## config.mk

```make
export PLATFORM = asap7
export DESIGN_NAME = drive_ramp_sequencer
export DESIGN_NICKNAME = d
export VERILOG_FILES = /design/src/rtl/drive_ramp_sequencer_pkg.sv /design/src/rtl/drive_ramp_sequencer_channel.sv /design/src/rtl/drive_ramp_sequencer.sv
export SDC_FILE = /design/constraint.sdc
export NUM_CORES = 1
export LEC_CHECK = 0
export ABC_AREA = 0
export BUFFER_PORTS_ARGS = -buffer_cell BUFx2_ASAP7_75t_R
export CAP_MARGIN = 15
export CORE_UTILIZATION = 30
export CORNER = TC
export DETAILED_ROUTE_END_ITERATION = 16
export PLACE_DENSITY_LB_ADDON = 0.1
export SKIP_CTS_REPAIR_TIMING = 1
export SLEW_MARGIN = 10
export SYNTH_ARGS = -nofsm -noshare
export SYNTH_HDL_FRONTEND = slang
export SYNTH_HIERARCHICAL = 1
export SYNTH_MINIMUM_KEEP_SIZE = 0
export SYNTH_SLANG_ARGS = --single-unit
```

## constraint.sdc

```tcl
# times in ps, capacitances in fF
create_clock -name clk_out -period 800 [get_ports clk_out]
set_clock_uncertainty 20 [all_clocks]
set_input_delay 40 -clock clk_out [delete_from_list [all_inputs] [get_ports clk_out]]
set_output_delay 40 -clock clk_out [all_outputs]
set_load 10 [all_outputs]
```

## src/rtl/drive_ramp_sequencer_pkg.sv

```systemverilog
// Shared types and constants for the drive ramp sequencer.
// Command encodings, direction constants, channel state enum.
package drive_ramp_sequencer_pkg;

    localparam logic [1:0] CMD_STOP  = 2'b00;
    localparam logic [1:0] CMD_LEFT  = 2'b01;
    localparam logic [1:0] CMD_RIGHT = 2'b10;
    localparam logic [1:0] CMD_FWD   = 2'b11;

    localparam logic DIR_FWD = 1'b1;
    localparam logic DIR_REV = 1'b0;

    typedef enum logic [2:0] {
        ST_IDLE,
        ST_RAMP_UP,
        ST_RUN,
        ST_RAMP_DOWN,
        ST_DWELL
    } ch_state_e;

    // Counter width for n states; never below one bit.
    function automatic int cnt_width(input int n);
        return (n <= 2) ? 1 : $clog2(n);
    endfunction

endpackage

```

## src/rtl/drive_ramp_sequencer_channel.sv

```systemverilog
// One H-bridge channel: slews duty on ticks, dwells at zero before a flip.
// Ports: clk_out, rst (async low), tick, target, req_dir -> duty, dir, ch_busy.
module drive_ramp_channel
    import drive_ramp_sequencer_pkg::*;
#(
    parameter int WIDTH         = 3,
    parameter int STEP_PERIODS  = 2,
    parameter int DWELL_PERIODS = 4,
    parameter int MAX_DUTY      = 7
) (
    input  logic             clk_out,
    input  logic             rst,
    input  logic             tick,
    input  logic [WIDTH-1:0] target,
    input  logic             req_dir,
    output logic [WIDTH-1:0] duty,
    output logic             dir,
    output logic             ch_busy
);

    localparam int SW = cnt_width(STEP_PERIODS);
    localparam int DW = cnt_width(DWELL_PERIODS + 1);
    localparam logic [SW-1:0] STEP_LAST = SW'(STEP_PERIODS - 1);
    localparam logic [DW-1:0] DWELL_LAST = DW'(DWELL_PERIODS - 1);
    localparam logic [WIDTH-1:0] DUTY_MAX = WIDTH'(MAX_DUTY);

    ch_state_e        state_q, state_d;
    logic [WIDTH-1:0] duty_q, duty_d;
    logic             dir_q, dir_d;
    logic [SW-1:0]    step_q, step_d;
    logic [DW-1:0]    dwell_q, dwell_d;
    logic [WIDTH-1:0] tgt_sat;
    logic [WIDTH-1:0] goal;

    always_comb begin
        tgt_sat = (target >= DUTY_MAX) ? DUTY_MAX : target;
        // A pending reversal means the duty must first come down to zero.
        goal    = (req_dir == dir_q) ? tgt_sat : '0;
        state_d = state_q;
        duty_d  = duty_q;
        dir_d   = dir_q;
        step_d  = step_q;
        dwell_d = dwell_q;
        if (tick) begin
            unique case (state_q)
                ST_IDLE: begin
                    if (req_dir != dir_q) begin
                        state_d = ST_DWELL;
                        dwell_d = '0;
                    end else if (goal != '0) begin
                        state_d = ST_RAMP_UP;
                    end
                end
                ST_RUN: begin
                    if (goal > duty_q) begin
                        state_d = ST_RAMP_UP;
                    end else if (goal < duty_q) begin
                        state_d = ST_RAMP_DOWN;
                    end
                end
                ST_RAMP_UP, ST_RAMP_DOWN: begin
                    // Slew direction follows the live goal; the step
                    // counter keeps its phase across retargets.
                    if (step_q == STEP_LAST) begin
                        step_d = '0;
                        if (goal > duty_q) begin
                            duty_d = duty_q + 1'b1;
                        end else if (goal < duty_q) begin
                            duty_d = duty_q - 1'b1;
                        end
                    end else begin
                        step_d = step_q + 1'b1;
                    end
                    if (duty_d == goal) begin
                        step_d = '0;
                        if (goal != '0) begin
                            state_d = ST_RUN;
                        end else if (req_dir != dir_q) begin
                            state_d = ST_DWELL;
                            dwell_d = '0;
                        end else begin
                            state_d = ST_IDLE;
                        end
                    end else if (goal > duty_d) begin
                        state_d = ST_RAMP_UP;
                    end else begin
                        state_d = ST_RAMP_DOWN;
                    end
                end
                ST_DWELL: begin
                    // Dwell always runs to completion; the flip takes
                    // whatever direction is requested at its end.
                    if (dwell_q == DWELL_LAST) begin
                        dir_d   = req_dir;
                        state_d = (tgt_sat != '0) ? ST_RAMP_UP : ST_IDLE;
                    end else begin
                        dwell_d = dwell_q + 1'b1;
                    end
                end
                default: begin
                    state_d = ST_IDLE;
                end
            endcase
        end
    end

    always_ff @(posedge clk_out or negedge rst) begin
        if (!rst) begin
            state_q <= ST_IDLE;
            duty_q  <= '0;
            dir_q   <= DIR_FWD;
            step_q  <= '0;
            dwell_q <= '0;
        end else begin
            state_q <= state_d;
            duty_q  <= duty_d;
            dir_q   <= dir_d;
            step_q  <= step_d;
            dwell_q <= dwell_d;
        end
    end

    assign duty    = duty_q;
    assign dir     = dir_q;
    assign ch_busy = (state_q == ST_RAMP_UP) ||
                     (state_q == ST_RAMP_DOWN) ||
                     (state_q == ST_DWELL);

endmodule

```

## src/rtl/drive_ramp_sequencer.sv

```systemverilog
// Drive ramp sequencer: command sync/qualify, PWM tick, two ramp channels.
// Ports: clk_out, rst (async low), trigger, cmd -> lduty, rduty, ldir, rdir, busy.
module drive_ramp_sequencer
    import drive_ramp_sequencer_pkg::*;
#(
    parameter int WIDTH         = 3,
    parameter int STEP_PERIODS  = 2,
    parameter int DWELL_PERIODS = 4,
    parameter int MAX_DUTY      = 7
) (
    input  logic             clk_out,
    input  logic             rst,
    input  logic [WIDTH-1:0] trigger,
    input  logic [1:0]       cmd,
    output logic [WIDTH-1:0] lduty,
    output logic [WIDTH-1:0] rduty,
    output logic             ldir,
    output logic             rdir,
    output logic             busy
);

    localparam logic [WIDTH-1:0] DUTY_MAX = WIDTH'(MAX_DUTY);

    logic [1:0]       cmd_meta_q, cmd_meta_d;
    logic [1:0]       cmd_sync_q, cmd_sync_d;
    logic [1:0]       samp_q, samp_d;
    logic [1:0]       acc_q, acc_d;
    logic             ones_q, ones_d;
    logic             tick;
    logic [WIDTH-1:0] l_target, r_target;
    logic             l_req, r_req;
    logic             l_busy, r_busy;

    always_comb begin
        cmd_meta_d = cmd;
        cmd_sync_d = cmd_meta_q;
        ones_d     = &trigger;
        // Edge-qualified so a counter stalled at all-ones ticks once.
        tick       = (&trigger) && !ones_q;
        samp_d     = samp_q;
        acc_d      = acc_q;
        if (tick) begin
            samp_d = cmd_sync_q;
            if ((cmd_sync_q == samp_q) && (cmd_sync_q != acc_q)) begin
                acc_d = cmd_sync_q;
            end
        end
    end

    always_comb begin
        l_target = DUTY_MAX;
        r_target = DUTY_MAX;
        l_req    = DIR_FWD;
        r_req    = DIR_FWD;
        unique case (acc_q)
            CMD_FWD: begin
            end
            CMD_LEFT: begin
                l_req = DIR_REV;
            end
            CMD_RIGHT: begin
                r_req = DIR_REV;
            end
            CMD_STOP: begin
                l_target = '0;
                r_target = '0;
                l_req    = ldir;
                r_req    = rdir;
            end
        endcase
    end

    always_ff @(posedge clk_out or negedge rst) begin
        if (!rst) begin
            cmd_meta_q <= CMD_STOP;
            cmd_sync_q <= CMD_STOP;
            samp_q     <= CMD_STOP;
            acc_q      <= CMD_STOP;
            ones_q     <= 1'b0;
        end else begin
            cmd_meta_q <= cmd_meta_d;
            cmd_sync_q <= cmd_sync_d;
            samp_q     <= samp_d;
            acc_q      <= acc_d;
            ones_q     <= ones_d;
        end
    end

    drive_ramp_channel #(
        .WIDTH         (WIDTH),
        .STEP_PERIODS  (STEP_PERIODS),
        .DWELL_PERIODS (DWELL_PERIODS),
        .MAX_DUTY      (MAX_DUTY)
    ) u_left (
        .clk_out (clk_out),
        .rst     (rst),
        .tick    (tick),
        .target  (l_target),
        .req_dir (l_req),
        .duty    (lduty),
        .dir     (ldir),
        .ch_busy (l_busy)
    );

    drive_ramp_channel #(
        .WIDTH         (WIDTH),
        .STEP_PERIODS  (STEP_PERIODS),
        .DWELL_PERIODS (DWELL_PERIODS),
        .MAX_DUTY      (MAX_DUTY)
    ) u_right (
        .clk_out (clk_out),
        .rst     (rst),
        .tick    (tick),
        .target  (r_target),
        .req_dir (r_req),
        .duty    (rduty),
        .dir     (rdir),
        .ch_busy (r_busy)
    );

    assign busy = l_busy | r_busy;

endmodule

```

==> results of run 1 <==
## registers in the layout, summed over array words and instances (netlist names)
register         cells
ones_q               1
cmd_meta_q           2
acc_q                2
u_right/step_q       1
u_left/state_q       3
u_left/dwell_q       3
samp_q               2
u_right/duty         3
u_right/dwell_q      3
cmd_sync_q           2
u_left/duty          3
u_left/dir           1
u_left/step_q        1
u_right/state_q      3
u_right/dir          1
## worst max-delay path, stage by stage (launching register included)
cell and delay, ps:
DFFASRHQNx1 77, NAND2x1 67, BUFx3 57, OR2x2 31, AO21x1 36, OA21x2 41
NAND3x1 16, OA211x2 43, AND2x2 22, OR4x1 50, OA211x2 39, AOI22x1 14
## cells by family after synthesis
group                  after synthesis  synth area share
AO/OA/AOI/OAI                      105            0.2976
flip-flops                          31            0.2748
other                                3          0.003069
buffers and inverters               53           0.07774
AND/OR/NAND/NOR                    134            0.2888
XOR/XNOR                            15           0.05796
## stage by stage
stage	std cells	setup slack (ps)	cell area, um2	hold WS [ps]	power (mW)
after detailed placement	457	259.1	46.13	25.47	0.3320
after global routing	477	242.9	47.97	3.705	0.3877
after CTS	465	261.2	47.09	-39.99	0.3714
after floorplan	369	281.6	43.99	-6.668	0.3125
final	477	264.0	47.97	2.478	0.3698
after global placement	457	264.4	46.13	25.53	0.3322
## how the worst max path moves through the flow
stage / from / depth (start not counted) / endpoint / slack (ps)
global placement: acc_q[1] / 11 / u_left/state_q[1] / 264
finish: acc_q[1] / 11 / u_left/state_q[1] / 264
CTS: acc_q[1] / 11 / u_left/state_q[1] / 261
detailed placement: acc_q[1] / 11 / u_left/state_q[1] / 259
global route: acc_q[1] / 11 / u_left/state_q[1] / 243
floorplan: acc_q[1] / 12 / u_left/state_q[1] / 282
## metal layers
layer | wire, um | vias to the layer above | share of wire | track usage
M4 | 39 | 12 | 0.046 | 0.01744
M3 | 408 | 91 | 0.48 | 0.1051
M2 | 395 | 1771 | 0.46 | 0.1377
M7 | 0 | - | 0 | 0
M1 | - | 1257 | - | -
M5 | 13 | 0 | 0.015 | 0.01413
M6 | 0 | 0 | 0 | 0
## Yosys cell counts, types with 4 or more instances
cell	number
OAI21x1	12
OR3x1	15
BUFx6f	7
OA211x2	8
AO21x1	27
DFFASRHQNx1	31
AOI21x1	7
AND2x2	18
OA31x2	6
AND3x1	26
INVx1	35
OA21x2	24
OR2x2	11
XNOR2x2	8
NOR2x1	12
BUFx2	6
NAND2x1	30
AO221x1	4
XNOR2x1	4
AND4x1	7
OR4x1	7
## where the power goes
group          switching [mW]  internal (mW)  total [mW]
Sequential             0.0209         0.0507      0.0716
Combinational           0.141          0.118       0.260
Clock                  0.0176         0.0211      0.0387
## area by class of cell
class                   count  area share
inverters                  39     0.03708
clock inverters             1    0.001520
clock buffers               7     0.01854
flip-flops and latches     31      0.2450
repair buffers             28     0.04286
tie cells                  31     0.02827
well taps                  86     0.05228
multi-input cells         254      0.5745
## cells in the final DEF, fill, tap and decap left out, types with 2 or more instances in the layout
| master | instances |
|---|---|
| TIEHIx1 | 31 |
| AND3x1 | 26 |
| AND2x2 | 18 |
| AOI22x1 | 2 |
| DFFASRHQNx1 | 31 |
| INVx2 | 3 |
| AOI21x1 | 7 |
| AO31x2 | 2 |
| NOR2x1 | 12 |
| XNOR2x1 | 4 |
| INVx1 | 35 |
| OA21x2 | 24 |
| OA31x2 | 6 |
| OR3x1 | 15 |
| XOR2x2 | 2 |
| OA211x2 | 8 |
| OA22x2 | 2 |
| XNOR2x2 | 8 |
| OAI21x1 | 12 |
| AO221x1 | 4 |
| AO32x1 | 3 |
| NAND3x1 | 2 |
| AO21x1 | 27 |
| OR2x2 | 11 |
| AND4x1 | 7 |
| BUFx4 | 5 |
| BUFx2 | 27 |
| OR4x1 | 7 |
| INVx3 | 2 |
| NAND2x1 | 30 |
| AOI211x1 | 3 |
| AOI221x1 | 2 |
==> out/summary.log, run 1 <==
[cts] clock tree from TritonCTS built
[setup_path] highest net fanout along the worst path 22
[yosys] Mapped Cells 341
[cts] clock tree sinks 31
[sta] pins over their slew limit 0
[place] post-detailed-placement half-perimeter wirelength 638.3 um
[sta] fraction of the cycle the final worst path needs 0.6700
[sta] unrepaired setup endpoints after global routing false
[layout] number of nets in the finished design 397
[place] quantity of I/O buffers inserted on ports 15
[cts] Reg clk slew, reported paths 22 ps
[route] drc violations 0
[sta] final critical-path required period 536.0 ps
[grt] pin count of the biggest net entering global routing 32
[sta] Final Hold Vio Count 0
[floorplanning] ports placed on the boundary 16
[route] Final ANT Viol Nets 0
[sta] relative slew slack 0.4351
[setup_path] FF-to-FF Start acc_q[1]
[yosys] per-instance average area after synthesis 0.1254 um2
[cts] clock latency of the later-clocked register in the worst-skew pair 56 ps
[route] via count of the routed design 3131
[sta] slew of the pin with the lowest slew margin 180.8 ps
[cts] cell at the root of the clock tree BUFx4
[grt] wire length of the first global-routing pass 1.397 mm
[layout] share of cells above drive strength 1 0.3248
[power_and_ir_drop] Pleak 35.34 nW
[setup_path] internal reg-to-reg setup slack 264 ps
[floorplanning] Die Span X 13.94 um
[route] routed wirelength normalized by instance count 1.795 um
[layout] multi-input gate area in the final layout 27.56 um2
[setup_path] data required time of the worst path 818 ps
[yosys] portion of the post-synthesis area used by sequential elements 0.2748
[yosys] cells taking the most area after synthesis DFFASRHQNx1 (27%), NAND2x1 (6.1%), OA21x2 (5.7%), AO21x1 (5.5%), AND3x1 (5.3%)
[setup_path] worst reg-to-reg path cell count 11
[yosys] register bit total from synthesis 31
[setup_path] endpoint type of the worst setup path register
[power_and_ir_drop] worst vdd rail ir drop 1.292 mV
[floorplanning] effective utilization at floorplan 0.3100
[setup_path] worst flop-to-flop path endpoint u_left/state_q[1]
[cts] number of H-tree levels 2
[floorplanning] core region area 137.9 um2
[cts] maximum clock path buffer count 2
[sta] max frequency 1.866 GHz
[layout] Diodes inserted 0
[layout] Syn-to-layout area delta 12.17%
[status] status finished, final reports clean
[floorplanning] die boundary height 13.94 um
[floorplanning] Std-Cell Rows 43
[floorplanning] Die Area 194.3 um2
[setup_path] CP Launch Type register
[job] Maximum Capacitance Violations 0
[route] DRC violation total after the first TritonRoute iteration 68
[cts] number of clock buffers inserted by TritonCTS 5
[yosys] leading area contributor after synthesis DFFASRHQNx1
[route] number of search-and-repair iterations in the first detailed-routing pass 3
[grt] via count of the first global-routing pass 2823
[setup_path] Crit path arrival time 554 ps
[sta] Final TNS setup 0 ps
[yosys] YS warnings 34
[power_and_ir_drop] power per unit of standard cell area 7710 nW/um2
[setup_path] Crit Path Class register to register
[layout] Fill cells 703
[route] Vias/cell 6.564
[yosys] proportion of netlist area held by the largest area contributor 0.2748
[yosys] share of flip-flops with an asynchronous set or reset after synthesis 1.000
[grt] Remaining Overflow, GRT 0
[sta] # setup viols final 0
[yosys] distinct cell type count after synthesis 43
[layout] FF/Latch Area 11.75 um2
[yosys] most used flip-flop cell after synthesis DFFASRHQNx1
[layout] share of the core filled with cells in the final layout 0.3478
[grt] total global routing track utilization 0.05617
[route] final WL 856 um
[place] RD Place Congestion 0.5500
[worst_hold_path] min-delay worst type input pin to asynchronous set/reset pin
[yosys] area of the mapped netlist 42.76 um2
No activity file was read; power rests on OpenSTA's default activity.
==> run 2: changes to the inputs <==
Clock period 800 ps to 464 ps, I/O delays scaled along.
==> run 2 against run 1 <==
First-iteration DRC count fell by 8.8%. Register-to-register slack worse by 250 ps. Total power is 95% higher. Core utilization rose by 3.3 points. Global-route usage up 0.14 points. Clock power up 70%. Routed wire length up 4.8%. Final area is 9.6% higher. Largest cell class unchanged.
==> out/summary.log, run 2 (synthesized netlist as in run 1, its figures left out) <==
[status] status finished, final reports clean
[grt] Remaining Overflow, GRT 0
[sta] max frequency 2.212 GHz
[sta] # setup viols final 0
[layout] number of nets in the finished design 445
[grt] wire length of the first global-routing pass 1.427 mm
[layout] Syn-to-layout area delta 22.91%
[floorplanning] Die Span X 13.94 um
[place] post-detailed-placement half-perimeter wirelength 683.5 um
[grt] pin count of the biggest net entering global routing 32
[floorplanning] core region area 137.9 um2
[job] Maximum Capacitance Violations 0
[cts] clock tree from TritonCTS built
[sta] slew of the pin with the lowest slew margin 143.9 ps
[floorplanning] die boundary height 13.94 um
[sta] final critical-path required period 452.2 ps
[power_and_ir_drop] worst vdd rail ir drop 2.463 mV
[sta] fraction of the cycle the final worst path needs 0.9745
[setup_path] endpoint type of the worst setup path register
[cts] Reg clk slew, reported paths 22 ps
[route] Final ANT Viol Nets 0
[grt] Global Route M3 Usage 0.1115
[cts] clock latency of the later-clocked register in the worst-skew pair 56 ps
[grt] GRT busiest layer M2
[cts] clock tree sinks 31
[route] number of search-and-repair iterations in the first detailed-routing pass 2
[worst_hold_path] min-delay worst type input pin to asynchronous set/reset pin
[place] quantity of I/O buffers inserted on ports 15
[setup_path] internal reg-to-reg setup slack 12 ps
[grt] M2 layer usage reported by global route 0.1358
[place] RD Place Congestion 0.5314
[setup_path] FF-to-FF Start acc_q[1]
[power_and_ir_drop] Pleak 42.46 nW
[route] DRC violation total after the first TritonRoute iteration 62
[route] final WL 897 um
[layout] Diodes inserted 0
[layout] share of cells above drive strength 1 0.4169
[layout] most used cells in the layout excluding fill and tap cells BUFx2 (35), BUFx3 (35), INVx1 (31), DFFASRHQNx1 (31), TIEHIx1 (31)
[setup_path] worst reg-to-reg path cell count 11
[setup_path] CP Launch Type register
[floorplanning] effective utilization at floorplan 0.3100
[grt] total global routing track utilization 0.05752
[floorplanning] ports placed on the boundary 16
[sta] Final TNS setup 0 ps
[sta] Final Hold Vio Count 0
[sta] unrepaired setup endpoints after global routing true
[setup_path] data required time of the worst path 482 ps
[setup_path] highest net fanout along the worst path 14
[setup_path] Crit Path Class register to register
[layout] Fill cells 737
[power_and_ir_drop] power per unit of standard cell area 13690 nW/um2
[setup_path] Crit path arrival time 471 ps
[sta] relative slew slack 0.5504
[route] Vias/cell 6.404
[setup_path] worst flop-to-flop path endpoint u_right/state_q[2]
[cts] cell at the root of the clock tree BUFx4
[grt] M4 track utilization from global routing 0.01826
[sta] least setup slack across all paths after layout 11.84 ps
[place] setup slack at placement 2.483 ps
[floorplanning] Die Area 194.3 um2
[cts] maximum clock path buffer count 2
[sta] pins over their slew limit 0
[grt] via count of the first global-routing pass 2978
[cts] number of clock buffers inserted by TritonCTS 5
[route] drc violations 0
[cts] number of H-tree levels 2
[route] routed wirelength normalized by instance count 1.709 um
[route] via count of the routed design 3362
[floorplanning] Std-Cell Rows 43
[run 2: cell count changes in the layout (fill, tap and decap cells not counted), sizes merged]
cell,before,now
BUF,35,83
[run 2: per-stage QoR]
stage               std cells    util  hold WS (ps)  instance area, um2  total power, mW
finish                    525  0.3811         1.755               52.56           0.7195
global route              525  0.3811        0.6939               52.56           0.7543
CTS                       502  0.3671        -56.70               50.64           0.7108
detailed placement        494  0.3601         8.683               49.67           0.6437
global placement          494  0.3601         8.796               49.67           0.6450
floorplan                 369       -        -23.47               44.12           0.5401
[run 2: layer usage]
metal  up-vias  part of all wire  routed length [um]
M6           0                 0                   0
M7           -                 0                   0
M4          10             0.047                  42
M5           0             0.014                  13
M3          84              0.49                 440
M1        1351                 -                   -
M2        1917              0.45                 400
[run 2: worst max-delay path by stage]
stage / from / to / slack, ps / cells past startpoint
floorplan: acc_q[1] / u_left/state_q[1] / -21 / 12
global placement: acc_q[1] / u_left/state_q[1] / 5 / 12
detailed placement: acc_q[0] / u_left/state_q[1] / 2 / 12
CTS: acc_q[0] / u_left/state_q[1] / 4 / 12
global route: acc_q[1] / u_left/state_q[1] / -0.5 / 12
finish: acc_q[1] / u_right/state_q[2] / 12 / 11
[run 2: worst max-delay path, stage by stage, from the launching register on]
cell,delay (ps)
DFFASRHQNx1,73
NAND2x2,22
BUFx6f,23
BUFx4f,26
OA211x2,46
OA21x2,26
OR3x1,32
OA31x2,30
XNOR2x1,31
XNOR2x1,31
OR5x1,54
NAND2x2,16
[run 2: area by class of cell]
type / instances / area [um2] / area share
Inverter: 39 / 1.866 / 0.03551
Tie cell: 31 / 1.356 / 0.02580
Multi-Input combinational cell: 254 / 27.66 / 0.5262
Clock inverter: 1 / 0.07290 / 0.001387
Tap cell: 86 / 2.508 / 0.04771
Sequential cell: 31 / 11.75 / 0.2236
Clock buffer: 7 / 0.8894 / 0.01692
Timing Repair Buffer: 76 / 6.459 / 0.1229
[run 2: power by group]
part | internal, mW | switching [mW] | total, mW | leakage [nW]
clock | 0.0365 | 0.0293 | 0.0658 | 1.22
combinational | 0.270 | 0.270 | 0.540 | 35.8
sequential | 0.0873 | 0.0259 | 0.113 | 5.43
total | 0.394 | 0.325 | 0.719 | 42.5
==> run 3: changes to the inputs <==
Settings changed: SYNTH_HIERARCHICAL 1 to default, SYNTH_MINIMUM_KEEP_SIZE 0 to default.
==> run 3 against run 2 <==
Critical path depth decreased by 5. Die area decreased by 24%. Critical path type unchanged. Highest routed layer unchanged. Non-clock buffer count shrank 43. Largest cell class unchanged.
==> out/summary.log, run 3 <==
[status] status finished, final reports clean
[grt] Remaining Overflow, GRT 0
[sta] relative slew slack 0.5998
[route] final WL 610 um
[cts] clock latency of the later-clocked register in the worst-skew pair 52 ps
[cts] clock tree from TritonCTS built
[route] number of search-and-repair iterations in the first detailed-routing pass 4
[power_and_ir_drop] Pleak 26.84 nW
[yosys] Mapped Cells 235
[setup_path] Crit Path Class register to register
[layout] FF/Latch Area 11.75 um2
[yosys] most used flip-flop cell after synthesis DFFASRHQNx1
[cts] maximum clock path buffer count 2
[yosys] dominant cell by count in the synthesized netlist DFFASRHQNx1
[yosys] cells taking the most area after synthesis DFFASRHQNx1 (38%), AO21x1 (5.9%), NAND2x1 (5.1%), OA21x2 (4.6%), AND3x1 (4.5%)
[floorplanning] ports placed on the boundary 16
[yosys] share of flip-flops with an asynchronous set or reset after synthesis 1.000
[floorplanning] die boundary height 12.15 um
[grt] wire length of the first global-routing pass 958 um
[yosys] portion of the post-synthesis area used by sequential elements 0.3804
[sta] slew of the pin with the lowest slew margin 128.1 ps
[route] M4 Wirelength 27 um
[layout] most used cells in the layout excluding fill and tap cells BUFx2 (39), DFFASRHQNx1 (31), TIEHIx1 (31)
[setup_path] data required time of the worst path 491 ps
[cts] number of H-tree levels 2
[yosys] register bit total from synthesis 31
[sta] least setup slack across all paths after layout 124.2 ps
[layout] leading cell type in the layout, fill and taps excluded BUFx2
[setup_path] Crit path arrival time 367 ps
[setup_path] CP Launch Type register
[sta] max frequency 2.943 GHz
[yosys] per-instance average area after synthesis 0.1315 um2
[sta] worst hold slack across all endpoints 3.403 ps
[route] M3 Wirelength 301 um
[route] DRC violation total after the first TritonRoute iteration 77
[yosys] proportion of netlist area held by the largest area contributor 0.3804
[sta] Final TNS setup 0 ps
[setup_path] FF-to-FF Start acc_q[1]
[sta] final critical-path required period 339.8 ps
[place] setup slack at placement 126.8 ps
[route] drc violations 0
[yosys] YS warnings 1
[floorplanning] Std-Cell Rows 37
[yosys] commonest cells in the synthesized netlist DFFASRHQNx1 (31), INVx1 (26), AO21x1 (21)
[floorplanning] Die Span X 12.15 um
[power_and_ir_drop] power per unit of standard cell area 8760 nW/um2
[job] Maximum Capacitance Violations 0
[layout] share of cells above drive strength 1 0.2949
[route] routed wirelength normalized by instance count 1.653 um
[cts] Reg clk slew, reported paths 31 ps
[place] post-detailed-placement half-perimeter wirelength 438.1 um
[cts] number of clock buffers inserted by TritonCTS 5
[route] Final ANT Viol Nets 0
[setup_path] endpoint type of the worst setup path register
[layout] Diodes inserted 0
[route] routed length on M2 267 um
[sta] fraction of the cycle the final worst path needs 0.7322
[sta] Final Hold Vio Count 0
[place] RD Place Congestion 0.5025
[layout] number of nets in the finished design 301
[grt] pin count of the biggest net entering global routing 32
[grt] via count of the first global-routing pass 2047
[setup_path] worst reg-to-reg path cell count 6
[layout] final std cell area, no fill 36.45 um2
[setup_path] highest net fanout along the worst path 12
[yosys] area of the mapped netlist 30.90 um2
[place] post-place instance area 34.35 um2
[yosys] distinct cell type count after synthesis 33
[sta] unrepaired setup endpoints after global routing false
[route] via count of the routed design 2264
[yosys] leading area contributor after synthesis DFFASRHQNx1
[sta] # setup viols final 0
[cts] clock tree sinks 31
[setup_path] worst flop-to-flop path endpoint u_left.state_q[2]
[worst_hold_path] min-delay worst type input pin to asynchronous set/reset pin
[sta] pins over their slew limit 0
[power_and_ir_drop] sum of internal, switching and leakage power 0.3193 mW
[grt] total global routing track utilization 0.04974
[layout] Syn-to-layout area delta 17.98%
[cts] cell at the root of the clock tree BUFx2
[floorplanning] effective utilization at floorplan 0.3063
[layout] Fill cells 535
[floorplanning] Die Area 147.6 um2
[route] Vias/cell 6.136
[floorplanning] core region area 100.9 um2
[place] quantity of I/O buffers inserted on ports 15
[layout] multi-input gate area in the final layout 16.72 um2
[power_and_ir_drop] worst vdd rail ir drop 2.517 mV
[setup_path] internal reg-to-reg setup slack 124 ps
run 3: cell count changes in the layout (fill, tap and decap cells not counted), moves of 5 or more:
cell / delta
OR2x2: -5
BUFx4: -5
INVx1: -5
AND2x2: -12
BUFx3: -35
NAND2x1: -11
XNOR2x2: -6
AND3x1: -10
OA21x2: -10
AOI21x1: +5
OA31x2: -5
BUFx6f: -5
run 3: cell families (layout without fill, tap and decap cells):
group	count (synthesis)	after routing	synth area share
compound gates	78	78	0.2794
simple gates	84	84	0.2515
buf+inv	39	69	0.07692
flops	31	31	0.3804
xor+xnor	2	2	0.01038
other cells	1	31	0.001416
run 3: cell type report:
type                       count  share of cell area
inverter                      28             0.03480
clock buffer                   8             0.02160
tie                           31             0.03720
sequential                    31              0.3224
timing repair buffer          33             0.06600
multi-input combinational    164              0.4588
tap                           74             0.05920
run 3: where the power goes:
| part | switching (mW) | internal, mW | total, mW |
|---|---|---|---|
| clock | 0.0276 | 0.0274 | 0.0549 |
| combinational | 0.0797 | 0.0562 | 0.136 |
| sequential | 0.0350 | 0.0934 | 0.128 |
| total | 0.142 | 0.177 | 0.319 |
run 3: critical path, cell delays in order (launching register included):
cell,delay (ps)
DFFASRHQNx1,106
AND5x2,52
INVx1,8
OA211x2,38
OA211x2,46
OA211x2,41
AO21x2,24
run 3: layer usage:
layer	vias to the layer above	GRT usage	share of wire
M7	-	0	0
M6	0	0	0
M5	0	0.01278	0.023
M4	16	0.01532	0.044
M3	61	0.1002	0.49
M2	1276	0.1144	0.44
M1	911	-	-
run 3: worst max path at each step:
stage	start	end	slack, ps	cells past startpoint
CTS	acc_q[1]	u_left.state_q[2]	124	6
global route	acc_q[1]	u_left.state_q[2]	114	6
global placement	u_left.state_q[2]	u_left.state_q[2]	129	6
finish	acc_q[1]	u_left.state_q[2]	124	6
detailed placement	u_left.state_q[2]	u_left.state_q[2]	127	6
floorplan	u_right.duty[0]	u_right.dwell_q[0]	149	7
run 3: stage by stage:
stage               std cells    util
floorplan                 265       -
global placement          343  0.3405
detailed placement        343  0.3405
CTS                       351  0.3483
global route              369  0.3613
finish                    369  0.3613
